[config.mk]
export PLATFORM = asap7
export DESIGN_NAME = pcm_rx_deframer
export DESIGN_NICKNAME = d
export VERILOG_FILES = /design/src/rtl/pcm_rx_deframer.sv
export SDC_FILE = /design/constraint.sdc
export NUM_CORES = 1
export LEC_CHECK = 0
export ABC_AREA = 1
export BUFFER_PORTS_ARGS = -buffer_cell BUFx2_ASAP7_75t_R
export CAP_MARGIN = 10
export CORE_AREA = 3 3 11.5 11.7
export CORNER = BC
export DETAILED_ROUTE_END_ITERATION = 10
export DIE_AREA = 0 0 14.5 14.7
export GPL_ROUTABILITY_DRIVEN = 1
export GPL_TIMING_DRIVEN = 0
export PLACE_DENSITY = 0.82
export SLEW_MARGIN = 30
export SYNTH_ARGS = -nofsm -noshare
export SYNTH_HDL_FRONTEND = slang
export SYNTH_SLANG_ARGS = --single-unit
[constraint.sdc]
# times in ps, capacitances in fF
create_clock -name clk -period 260 [get_ports clk]
set_input_delay 26 -clock clk [delete_from_list [all_inputs] [get_ports clk]]
set_output_delay 26 -clock clk [all_outputs]
set_load 0.5 [all_outputs]
[src/rtl/pcm_rx_deframer.sv]
// Serial PCM receive deframer: hunts for a sync byte, then emits log-PCM bytes
// per frame while checking the sync byte between frames with a flywheel.
module pcm_rx_deframer #(
  parameter logic [7:0] SYNCWORD = 8'b01110010,
  parameter int         FRAMELEN = 4,
  parameter int         MAXMISS  = 3
) (
  input  logic       clk,
  input  logic       rst,
  input  logic       bitin,
  input  logic       bitvalid,
  output logic [7:0] pcmlog,
  output logic       pcmvalid,
  output logic       locked,
  output logic       syncerr
);

  localparam logic [7:0] LAST_BYTE = 8'(FRAMELEN - 1);
  localparam logic [3:0] MISS_LIM  = 4'(MAXMISS);

  typedef enum logic [1:0] {
    HUNT  = 2'd0,
    DATA  = 2'd1,
    CHECK = 2'd2
  } state_e;

  state_e     state_q, state_d;
  logic [7:0] win_q, win_d;
  logic [3:0] fill_q, fill_d;
  logic [2:0] bit_q, bit_d;
  logic [7:0] byte_q, byte_d;
  logic [3:0] miss_q, miss_d;
  logic [7:0] pcm_q, pcm_d;
  logic       pv_q, pv_d;
  logic       se_q, se_d;

  logic [7:0] shifted;
  logic [3:0] miss_inc;

  assign shifted  = {win_q[6:0], bitin};
  assign miss_inc = miss_q + 4'd1;

  always_ff @(posedge clk or posedge rst) begin
    if (rst) begin
      state_q <= HUNT;
      win_q   <= 8'h00;
      fill_q  <= 4'd0;
      bit_q   <= 3'd0;
      byte_q  <= 8'h00;
      miss_q  <= 4'd0;
      pcm_q   <= 8'h00;
      pv_q    <= 1'b0;
      se_q    <= 1'b0;
    end else begin
      state_q <= state_d;
      win_q   <= win_d;
      fill_q  <= fill_d;
      bit_q   <= bit_d;
      byte_q  <= byte_d;
      miss_q  <= miss_d;
      pcm_q   <= pcm_d;
      pv_q    <= pv_d;
      se_q    <= se_d;
    end
  end

  always_comb begin
    state_d = state_q;
    win_d   = win_q;
    fill_d  = fill_q;
    bit_d   = bit_q;
    byte_d  = byte_q;
    miss_d  = miss_q;
    pcm_d   = pcm_q;
    pv_d    = 1'b0;
    se_d    = 1'b0;
    if (bitvalid) begin
      win_d = shifted;
      unique case (state_q)
        HUNT: begin
          // fill saturates at 8; a match needs a full fresh window
          if (fill_q != 4'd8) fill_d = fill_q + 4'd1;
          if (fill_q >= 4'd7 && shifted == SYNCWORD) begin
            state_d = DATA;
            bit_d   = 3'd0;
            byte_d  = 8'h00;
            miss_d  = 4'd0;
          end
        end
        DATA: begin
          bit_d = bit_q + 3'd1;
          if (bit_q == 3'd7) begin
            pcm_d = shifted;
            pv_d  = 1'b1;
            if (byte_q == LAST_BYTE) begin
              byte_d  = 8'h00;
              state_d = CHECK;
            end else begin
              byte_d = byte_q + 8'd1;
            end
          end
        end
        CHECK: begin
          bit_d = bit_q + 3'd1;
          if (bit_q == 3'd7) begin
            if (shifted == SYNCWORD) begin
              miss_d  = 4'd0;
              state_d = DATA;
            end else begin
              se_d   = 1'b1;
              miss_d = miss_inc;
              if (miss_inc == MISS_LIM) begin
                state_d = HUNT;
                fill_d  = 4'd0;
                miss_d  = 4'd0;
              end else begin
                state_d = DATA;
              end
            end
          end
        end
        default: state_d = HUNT;
      endcase
    end
  end

  assign pcmlog   = pcm_q;
  assign pcmvalid = pv_q;
  assign syncerr  = se_q;
  assign locked   = (state_q != HUNT);

endmodule
After elaboration in Yosys (flattened, before gate mapping)
Cells that the tools add are included.
{"block": "word_totals", "output_inout_bits": 11, "word_cells": 71, "reg_bits": 38, "inputBits": 4}
{"block": "op_classes", "reduce_logical": 13, "magnitude_cmp": 1, "mux": 30, "eq_ne": 14, "n_addsub": 4}
{"op": "2-to-1 mux 4 bit", "n": 8}
{"op": "2-to-1 mux 8 bit", "n": 3}
{"op": "case mux 4 bit (2 select lines)", "n": 2}
{"op": "case mux 8 bit (2 select lines)", "n": 1}
{"op": "!= test 2 bit (second input constant)", "n": 7}
{"op": "2-to-1 mux 1 bit", "n": 9}
{"op": "adder 4 x 1 -> 4 bit (second input constant)", "n": 2}
{"op": "adder 8 x 1 -> 8 bit (second input constant)", "n": 1}
{"op": "equality test 8 x 2 -> 1 bit (second input constant)", "n": 1}
{"op": "equality test 8 x 7 -> 1 bit (second input constant)", "n": 1}
{"op": "2-to-1 mux 2 bit", "n": 4}
{"op": "AND reduction 4 bit", "n": 2}
{"op": "nonzero test 2 bit", "n": 4}
{"op": "case mux 2 bit (3 select lines)", "n": 1}
{"op": "case mux 3 bit (2 select lines)", "n": 1}
{"op": "AND reduction 3 bit", "n": 2}
{"op": "AND reduction 6 bit", "n": 1}
{"op": "AND reduction 5 bit", "n": 1}
{"op": "equality test 4 x 2 -> 1 bit (second input constant)", "n": 1}
{"op": ">= comparator 4 x 3 -> 1 bit (second input constant)", "n": 1}
{"op": "!= test 4 bit (second input constant)", "n": 1}
{"op": "adder 3 x 1 -> 3 bit (second input constant)", "n": 1}
{"op": "equality test 3 bit (second input constant)", "n": 1}
{"op": "2-to-1 mux 3 bit", "n": 1}
{"op": "5 further kinds", "n": 5}

Depth between registers and ports, before layout
Gate-level depths: netlist of run 1.
{"block": "depth", "ltp_word": 6, "ltp_mapped": 9, "ltp_nobuf": 8}

Least setup slack after synthesis of run 1
Ideal clock, no wire load.
{"block": "synth_path", "path_kind": "register to register", "start": "register state_q[0]", "end": "register pcm_q[7], in the netlist pcmlog[7]", "setup_ps": 14.8, "required_time_ps": 245.2, "synth_period_minus_slack_ps": 190.2, "arrival_time_ps": 175.5, "stages_incl_launch_ff": 9, "path_buffers": 3, "setup_slack_ps": 69.8, "path_cell_list": "DFFASRHQNx1 BUFx12f INVx11 NAND2x2 OR4x1 BUFx3 BUFx2 NOR2x1 AO21x1"}
{"block": "synth_between", "elab_chain_len": 2}
{"item": "start: declaration", "line_no": "27", "source": "state_e state_q, state_d;"}
{"item": "start signal: assignment", "line_no": "55", "source": "state_q <= state_d;"}
{"item": "equality test 2 x 1 -> 1 bit", "line_no": "79", "source": "unique case (state_q)"}
{"item": "AND reduction 3 bit (no source line)"}
{"item": "end signal: assignment", "line_no": "61", "source": "pcm_q <= pcm_d;"}
{"item": "end: declaration", "line_no": "33", "source": "logic [7:0] pcm_q, pcm_d;"}
Every way passes these cells.
A chain may end at the register's enable or synchronous reset.

Worst setup path in the final report of run 1
{"block": "layout_path", "start": "register state_q[0]", "end": "register byte_q[6]"}
{"block": "layout_between", "elab_chain_len": 3, "elab_cells_between_ends": 7, "cone_classes": "3 x eq/ne; 1 x mux; 3 x reduce/logical"}
{"item": "equality test 2 x 1 -> 1 bit or logical NOT 2 bit (tied branches)", "line_no": "79"}
{"item": "!= test 2 bit (no source line) or nonzero test 2 bit (tied branches)"}
{"item": "AND reduction 4 bit (no source line)"}
{"item": "end signal: assignment", "line_no": "59", "source": "byte_q <= byte_d;"}
{"item": "end: declaration", "line_no": "31", "source": "logic [7:0] byte_q, byte_d;"}
Several ways; a longest one is shown, not always the timed one.

==> results of run 1 <==
## critical path: cells and delay by family, from the launching register on
| kind | cells | cell delay [ps] |
|---|---|---|
| simple gates | 6 | 105 |
| flops | 1 | 51 |
| buf+inv | 3 | 44 |
## sequential cells by signal (all words and copies together) (netlist names)
name,cells
bit_q,3
byte_q,8
fill_q,4
miss_q,4
pcmlog,8
pcmvalid,1
state_q,2
syncerr,1
win_q,7
## worst min-delay path by stage
| stage | start | endpoint | slack (ps) | cells past startpoint |
|---|---|---|---|---|
| 4_1_cts | bitin | win_q[0] | 2 | 2 |
| 3_5_place_dp | rst | pcmvalid | 39 | 2 |
| 6_report | bitin | win_q[0] | 3 | 2 |
| 3_3_place_gp | bitin | win_q[0] | 45 | 2 |
| 5_1_grt | bitin | win_q[0] | 0.04 | 2 |
| 2_1_floorplan | bitin | win_q[0] | 29 | 1 |
## metal layers
metal	routed length [um]	vias to the layer above	GRT usage [%]	part of all wire [%]
M1	-	970	-	-
M2	231	1293	7.60	38
M6	0	0	0	0
M5	18	0	0.931	3.0
M4	42	20	1.11	7.0
M7	0	-	0	0
M3	308	97	7.54	51
## stage by stage
stage / hold WS (ps) / setup slack [ps]
finish: 3.32 / 48.6
global route: 0.0432 / 39.7
CTS: 1.60 / 53.0
detailed placement: 38.9 / 55.8
global placement: 45.4 / 56.3
floorplan: 28.9 / 69.8
## power by group through the flow
stage	logic [uW]	clock network, uW	registers, uW
floorplan	458	0	265
global placement	500	0	269
detailed placement	509	0	269
CTS	510	118	264
global route	533	124	267
finish	507	116	264
## area by class of cell
| type | instances | area share [%] |
|---|---|---|
| clock buffer | 6 | 1.26 |
| inverter | 53 | 5.97 |
| tap | 62 | 4.23 |
| clock inverter | 1 | 0.171 |
| multi-input combinational | 189 | 45.7 |
| timing repair buffer | 17 | 3.51 |
| sequential | 38 | 33.7 |
| buffer | 6 | 1.60 |
| tie | 38 | 3.89 |
## cells by family after synthesis
kind of cell	count (synthesis)	share of synthesized area [%]
AO/OA/AOI/OAI	52	14.9
buffers and inverters	59	8.70
AND/OR/NAND/NOR	134	36.2
XOR/XNOR	3	1.29
flip-flops	38	38.7
other	1	0.118
## what timing repair did
| item | 4_1_cts | 5_1_grt |
|---|---|---|
| gates resized for setup | 0 | 0 |
| endpoints found under the hold margin | 7 | 0 |
| endpoints found under the setup margin | 0 | 0 |
| hold buffers | 1 | 0 |
## synth_stat cells
cell         instances  area (sq um)
AND3x1              11         0.962
NOR3x1               5         0.802
BUFx2                3         0.219
INVx1               49          2.14
BUFx3                1        0.0875
NOR3x2               1         0.292
NAND3x1             10          1.60
BUFx5                1         0.117
OR3x1                1        0.0875
BUFx12f              1         0.262
TIEHIx1              1        0.0437
OA21x2               1         0.102
NOR2x1              36          3.15
NAND2x2              6         0.875
INVx11               1         0.190
INVx2                2         0.117
OAI21x1             28          3.27
AO21x1              17          1.49
NOR2x2               1         0.146
DFFASRHQNx1         38          14.4
OR4x1                2         0.204
XNOR2x2              1         0.160
AND4x1               2         0.204
AND2x2               5         0.437
AOI21x1              6         0.700
INVx5                1         0.102
XOR2x2               2         0.321
NAND2x1             54          4.72
==> reports/metrics.cfg, run 1 <==
[status]
status=complete, no violations

[cells_and_area]
final_common_cell=NAND2x1
synthToLayoutAreaGrowth_pct=14.9
final-instance-count-excl-fill=410
post-route-util_pct=60.6
multi_input_area_sq_um=19.5
num-fill-cells=379
ff_latch_area_sq_um=14.4
final_area_sq_um=42.7
layout_common_cells=54 x NAND2x1, 49 x INVx1, 38 x DFFASRHQNx1, 38 x TIEHIx1, 36 x NOR2x1
num_antenna_cells=0
drive_gt1_share_pct=14.7
fin_nets=352

[setup_path]
reg2reg_from=state_q[0]
crit_fanout=10
cp-endpoint=byte_q[6]
slowest_delay_ps=51
crit_chain=BUFx12f, INVx11, NAND2x2, INVx5, NAND2x2, NAND2x2, NOR3x2, NAND2x1, NAND2x1
path_class=register to register
cpMostUsedCell=NAND2x2
r2r_setup_slack_ps=49
regToRegEndpoint=byte_q[6]
critical_path.slowest_cell=DFFASRHQNx1
startpoint=state_q[0]
cp-end-kind=register
startpoint_type=register
reg2reg_depth=9
worst-endpoint-required_ps=295
worstPathArrival_ps=247

[drt]
routed_via_density=5.80
drtIter0Drc=35
wl_per_cell_um=1.47
antenna_left=0
routed_wl_um=601
drtPass1Iterations=2
route.detailed.drc=0
dr_total_vias=2380

[clocking]
cts.sinks=38
cts_tree=built
clk_latency_ps=38
clk_pin_slew_ps=25
cts_setup_buffers=0
cts.htree.levels=2
cts_made_buffers=5
root_buffer=BUFx2
clk_path_buf_depth=2

[job]
drv_cap=0

[timing]
grt_setup_unrepaired=no
slew_headroom_pct=80.6
tns_ps=0
period_needed_ps=211
fin_crit_sh_pct=81.3
fin_skew_ps=3.24
maxSlewViolCount=0
final-setup-viol-count=0
tightest_slew_ps=61.9
max_freq_mhz=4730
finalHoldViolCount=0

[pwr]
clockPowerShare_pct=13.1
netSwitchingFraction_pct=51.3
total_power_uw=887
p_int_uw=432
p_switching_uw=455
seqPwrFrac_pct=29.7
vdd.ir_drop.worst_uv=5910
p_per_area_nw_per_um2=20700
p_leak_uw=0.0200
p_comb_share_pct=57.2

[min_path]
hold_path.class=input pin to register

[synthesis]
synth_warnings=1
syn_avg_cell_area_sq_um=0.130
synth.distinct_cells=28
synth_cells=287
ys_ff_latch=38
seq_area_frac_synth_pct=38.7
syn_area_sq_um=37.2

[placed_design]
placed_cell_area_sq_um=42.1
dp.cells=402
io_buffers=14
gp_congestion=0.522
place_hpwl_um=490

[die]
initial_core_util_pct=52.8
core-area_sq_um=70.5
fp-row-count=31
die_w_um=14.5
die_area_sq_um=213
pin_count=15
floorplan.die.height_um=14.7

[global_route]
grtUsageTotal_pct=3.57
grt_pass1_wl_mm=1.03
grt_max_degree=17
overflow=0
grt_pass1_vias=2289

No activity file was read; power rests on OpenSTA's default activity.
==> inputs of run 2 (changes only) <==
- ABC_AREA: 1 -> 0
- CORE_AREA: 3 3 11.5 11.7 -> 3 3 10.9 11.1
- DIE_AREA: 0 0 14.5 14.7 -> 0 0 13.9 14.1
- PLACE_DENSITY: 0.82 -> 0.86
- clock period: 260 -> 180 ps (I/O delays scaled with it)
==> reports/metrics.cfg, run 2 <==
[status]
status=finished with violations
violations=setup timing

[timing]
tns_ps=-2.46  ; -2.46 ps
grt_setup_unrepaired=yes
slew_headroom_pct=81.3  ; +0.67 points
final-setup-viol-count=4  ; +4
max_freq_mhz=5510  ; +16%
fin_crit_sh_pct=101  ; +20 points
fin_skew_ps=4.17  ; +0.922 ps
period_needed_ps=182  ; -29.8 ps
maxSlewViolCount=0  ; unchanged
setup_ws_ps=-1.53  ; -50.2 ps
tightest_slew_ps=59.8  ; -2.13 ps
finalHoldViolCount=0  ; unchanged

[global_route]
use_m2_pct=8.21  ; +0.61 points
grtUsageTotal_pct=3.99  ; +0.42 points
grtUsagem4_pct=1.26  ; +0.16 points
grt_pass1_vias=2194  ; -4.2%
grt_pass1_wl_mm=1.04  ; +0.78%
overflow=0  ; unchanged
use_m3_pct=8.49  ; +0.95 points
top_usage_layer=M3
grt_max_degree=13  ; -4

[die]
initial_core_util_pct=53.3  ; +0.55 points
fp-row-count=29  ; -6.5%
die_area_sq_um=196  ; -8.1%
floorplan.die.height_um=14.1  ; -4.1%
pin_count=15  ; unchanged
core-area_sq_um=61.3  ; -13%
die_w_um=13.9  ; -4.1%

[drt]
wl_per_cell_um=1.66  ; +14%
dr_total_vias=2469  ; +3.7%
route.detailed.drc=0  ; unchanged
routed_wl_um=659  ; +9.7%
routed_via_density=6.23  ; +7.4%
drtPass1Iterations=4  ; +2
antenna_left=0  ; unchanged
drtIter0Drc=41  ; +17%

[synthesis]
yosys-top-cells-count=38 x DFFASRHQNx1, 33 x INVx1, 27 x NAND2x1, 19 x OA21x2, 13 x OAI21x1
seq_area_frac_synth_pct=44.1  ; +5.4 points
yosysTopAreaCell=DFFASRHQNx1
ys_ff_latch=38  ; unchanged
synth_cells=232  ; -19%
synth_top_area_share_pct=44.1  ; +5.4 points
synth_most_common_cell=DFFASRHQNx1
syn_area_sq_um=32.7  ; -12%
synth_warnings=1  ; unchanged
synth.distinct_cells=37  ; +32%
syn_avg_cell_area_sq_um=0.141  ; +8.7%
yosys-top-cells-area=DFFASRHQNx1 44%, NAND2x1 7.2%, OA21x2 5.9%
synthArstFlopShare_pct=100  ; unchanged
synthFlopType=DFFASRHQNx1

[placed_design]
place_hpwl_um=441  ; -10%
place_ws_ps=-11.4  ; -67.1 ps
gp_congestion=0.528  ; +1.1%
placed_cell_area_sq_um=37.4  ; -11%
dp.cells=343  ; -15%
io_buffers=13  ; -1

[cells_and_area]
final_area_sq_um=43.3  ; +1.3%
num_antenna_cells=0  ; unchanged
layout_common_cells=38 x DFFASRHQNx1, 38 x TIEHIx1, 33 x BUFx3
drive_gt1_share_pct=38.2  ; +24 points
final-instance-count-excl-fill=396  ; -3.4%
fin_nets=341  ; -3.1%
synthToLayoutAreaGrowth_pct=32.5

[clocking]
cts_made_buffers=5  ; unchanged
cts.sinks=38  ; unchanged
cts.htree.levels=2  ; unchanged
cts_tree=built
clk_path_buf_depth=2  ; unchanged
clk_latency_ps=41  ; +2 ps
root_buffer=BUFx2
clk_pin_slew_ps=28  ; +3 ps

[job]
drv_cap=0  ; unchanged

[setup_path]
path_class=register to register
worst-endpoint-required_ps=217  ; -79 ps
cp-end-kind=register
startpoint_type=register
crit_fanout=5  ; -5
worstPathArrival_ps=218  ; -29 ps

[pwr]
p_leak_uw=0.0250  ; +25%
p_per_area_nw_per_um2=41300  ; +99%
vdd.ir_drop.worst_uv=8870  ; +50%
total_power_uw=1790  ; +100%

[min_path]
hold_path.class=input pin to register

-- run 2: cell count changes after synthesis, sizes merged, moves of 7 or more --
cell / delta
NOR2: -31
OR3: +7
OA21: +18
INV: -17
OAI21: -15
AO21: -8
AND4: +7
NAND2: -31
NAND3: -9
-- run 2: final cells by class --
cell class,count,area [sq um]
multi-input combinational,146,15.5
fill,291,18.0
clock inverter,1,0.0875
tie,38,1.66
clock buffer,7,0.773
buffer,11,1.72
timing repair buffer,61,5.73
inverter,36,1.72
sequential,38,14.4
tap,58,1.69
-- run 2: cell families after synthesis --
group / count (synthesis) / synth area share, %
xor+xnor: 1 / 0.491
compound gates: 52 / 17.5
other cells: 1 / 0.134
flops: 38 / 44.1
buf+inv: 47 / 9.86
simple gates: 93 / 27.9
-- run 2: metrics by stage --
| stage | util (%) | hold WS [ps] |
|---|---|---|
| detailed placement | 61.0 | 31.4 |
| floorplan | - | 22.9 |
| global route | 70.7 | 6.06 |
| finish | 70.7 | 6.93 |
| CTS | 65.8 | 7.06 |
| global placement | 60.3 | 40.1 |
-- run 2: path summary, 6_finish.rpt --
kind / from / end / slack [ps] / depth (start not counted)
worst max register to register: win_q[4] / byte_q[7] / -2 / 7
worst max-delay path: win_q[4] / byte_q[7] / -2 / 7
worst min register to register: byte_q[3] / byte_q[3] / 45 / 1
max in group asynchronous: rst / state_q[1] / 106 / 6
worst min-delay path: bitin / win_q[0] / 7 / 3
min in group asynchronous: rst / pcmlog[5] / 9 / 4
-- run 2: repair_timing --
action / 4_1_cts / 5_1_grt
endpoints found under the hold margin: 11 / 0
gates resized for setup: 8 / 15
pin swaps: 5 / 24
endpoints found under the setup margin: 28 / 27
setup buffers: 15 / 24
gates cloned: 1 / 1
hold buffers: 4 / 0
-- run 2: worst max-delay path, stage by stage, from the launching register on --
cell and delay, ps:
DFFASRHQNx1 48, BUFx3 19, NOR2x1 8, AND5x2 33
AO21x2 22, BUFx6f 14, AND4x1 23, OAI22x1 9
-- run 2: report_power, final --
part / total, uW / internal (uW) / switching (uW)
clock network: 217 / 104 / 113
logic: 1030 / 545 / 480
registers: 547 / 455 / 92.0
total: 1790 / 1100 / 686
-- run 2: per-layer routing --
layer,vias up,routed length [um]
M1,959,-
M7,-,0
M3,129,345
M6,0,0
M4,14,54
M2,1367,243
M5,0,15
==> inputs of run 3 (changes only) <==
- clock period: 180 -> 160 ps (I/O delays scaled with it)
==> reports/metrics.cfg, run 3 (synthesis results as in run 2) <==
[clocking]
root_buffer=BUFx2
cts.htree.levels=2  ; unchanged
cts_tree=built
cts_made_buffers=5  ; unchanged
clk_pin_slew_ps=31  ; +3 ps
clk_path_buf_depth=2  ; unchanged
clk_latency_ps=42  ; about the same
cts.sinks=38  ; unchanged

[pwr]
p_leak_uw=0.0227  ; -9.0%
vdd.ir_drop.worst_uv=10300  ; +17%
p_per_area_nw_per_um2=44800  ; +8.4%
total_power_uw=1860  ; +3.9%

[timing]
final-setup-viol-count=31  ; +27
slew_headroom_pct=81.5  ; +0.22 points
finalHoldViolCount=0  ; unchanged
grt_setup_unrepaired=yes
fin_crit_sh_pct=115  ; +14 points
fin_skew_ps=4.52  ; +0.356 ps
tns_ps=-570  ; -568 ps
period_needed_ps=183  ; +1.89 ps
maxSlewViolCount=0  ; unchanged
max_freq_mhz=5450  ; -1.0%
setup_ws_ps=-23.4  ; -21.9 ps
tightest_slew_ps=59.1  ; -0.711 ps

[setup_path]
critical_path.slowest_cell=DFFASRHQNx1
worst-endpoint-required_ps=188  ; -29 ps
startpoint_type=register
cp-end-kind=register
crit_buf_inv=2  ; unchanged
crit_family=compound AO/OA/AOI/OAI gates
slowest_delay_ps=61  ; +13 ps
path_class=register to register
crit_fanout=7  ; +2
worstPathArrival_ps=211  ; -7 ps
cp.depth=6  ; -1
crit_chain=INVx4, BUFx6f, OA31x2, OA211x2, AND3x1, AO21x1
reg2reg_depth=6  ; -1

[drt]
wl_m4_um=57  ; +5.6%
wl_m2_um=224  ; -7.8%
wl_m3_um=353  ; +2.3%
dr_total_vias=2411  ; -2.3%
routed_wl_um=648  ; -1.7%
antenna_left=0  ; unchanged
drtPass1Iterations=2  ; -2
wl_per_cell_um=1.70  ; +1.9%
drtIter0Drc=58  ; +41%
route.detailed.drc=0  ; unchanged
routed_via_density=6.31  ; +1.2%

[placed_design]
io_buffers=13  ; unchanged
place_hpwl_um=438  ; -0.68%
gp_congestion=0.536  ; +1.5%
dp.cells=342  ; -0.29%

[cells_and_area]
drive_gt1_share_pct=35.5  ; -2.7 points
final-instance-count-excl-fill=382  ; -3.5%
layout_common_cells=38 x DFFASRHQNx1, 38 x TIEHIx1, 32 x INVx1
multi_input_area_sq_um=15.5  ; -0.47%
fin_nets=327  ; -4.1%
num-fill-cells=294  ; +1.0%
ff_latch_area_sq_um=14.4  ; unchanged
num_antenna_cells=0  ; unchanged
synthToLayoutAreaGrowth_pct=27.1
post-route-util_pct=67.8  ; -2.9 points

[global_route]
grtUsageTotal_pct=4.10  ; +0.11 points
grt_pass1_vias=2305  ; +5.1%
grt_pass1_wl_mm=1.07  ; +3.5%
grt_max_degree=17  ; +4
overflow=0  ; unchanged

[die]
fp-row-count=29  ; unchanged
core-area_sq_um=61.3  ; unchanged
initial_core_util_pct=53.3  ; unchanged
floorplan.die.height_um=14.1  ; unchanged
pin_count=15  ; unchanged
die_area_sq_um=196  ; unchanged
die_w_um=13.9  ; unchanged

[status]
status=finished with violations
violations=setup timing

[min_path]
hold_path.class=input pin to asynchronous set/reset pin

[job]
drv_cap=0  ; unchanged

==> run 3: cell count changes in the layout (fill, tap and decap cells not counted), sizes merged <==
cell / change
BUF: -16
INV: +2
==> run 3: layout make-up <==
cell class	count	area share (%)
Tap cell	58	4.07
Timing Repair Buffer	47	10.6
Clock inverter	3	0.596
Tie cell	38	4.00
Buffer	11	3.86
Inverter	36	4.14
Clock buffer	5	0.877
Multi-Input combinational cell	146	37.2
Sequential cell	38	34.7
==> run 3: worst min-delay path, cell delays in order <==
cell and delay [ps]:
BUFx2 11, BUFx2 12, BUFx2 12, INVx1 23
==> run 3: layer usage <==
layer,part of all wire (%),track usage (%),up-vias
M7,0,0,-
M3,54,9.06,133
M6,0,0,0
M1,-,-,932
M4,8.8,1.08,14
M5,2.0,1.07,0
M2,35,8.46,1332
==> run 3: per-stage QoR <==
| step | hold slack [ps] | setup WS, ps | area (sq um) |
|---|---|---|---|
| detailed placement | 28.1 | -31.0 | 37.4 |
| global route | 2.22 | -28.1 | 41.6 |
| CTS | 3.76 | -21.4 | 41.0 |
| floorplan | 20.9 | -18.8 | 34.4 |
| global placement | 37.7 | -30.0 | 37.0 |
| finish | 4.62 | -23.4 | 41.6 |
==> run 3: where the power goes <==
part	total [uW]	switching [uW]	internal (uW)
combinational	1050	513	536
clock	189	134	55.2
sequential	623	111	512
==> run 3: repair_timing <==
| action | CTS | global route |
|---|---|---|
| pin swaps | 7 | 10 |
| hold endpoints to repair | 10 | 0 |
| hold buffers | 4 | 0 |
| resized for setup | 11 | 5 |
| endpoints found under the setup margin | 31 | 31 |
| cloned | 1 | 0 |
| setup buffers | 22 | 5 |
==> run 3: final timing paths <==
check | slack, ps | start | endpoint
setup / recovery | -23 | state_q[0] | state_q[1]
hold / removal | 5 | rst | pcmvalid
setup reg to reg | -23 | state_q[0] | state_q[1]
hold reg to reg | 44 | byte_q[3] | byte_q[3]
max in group asynchronous | 76 | rst | bit_q[0]
min in group clk | 5 | bitin | win_q[0]
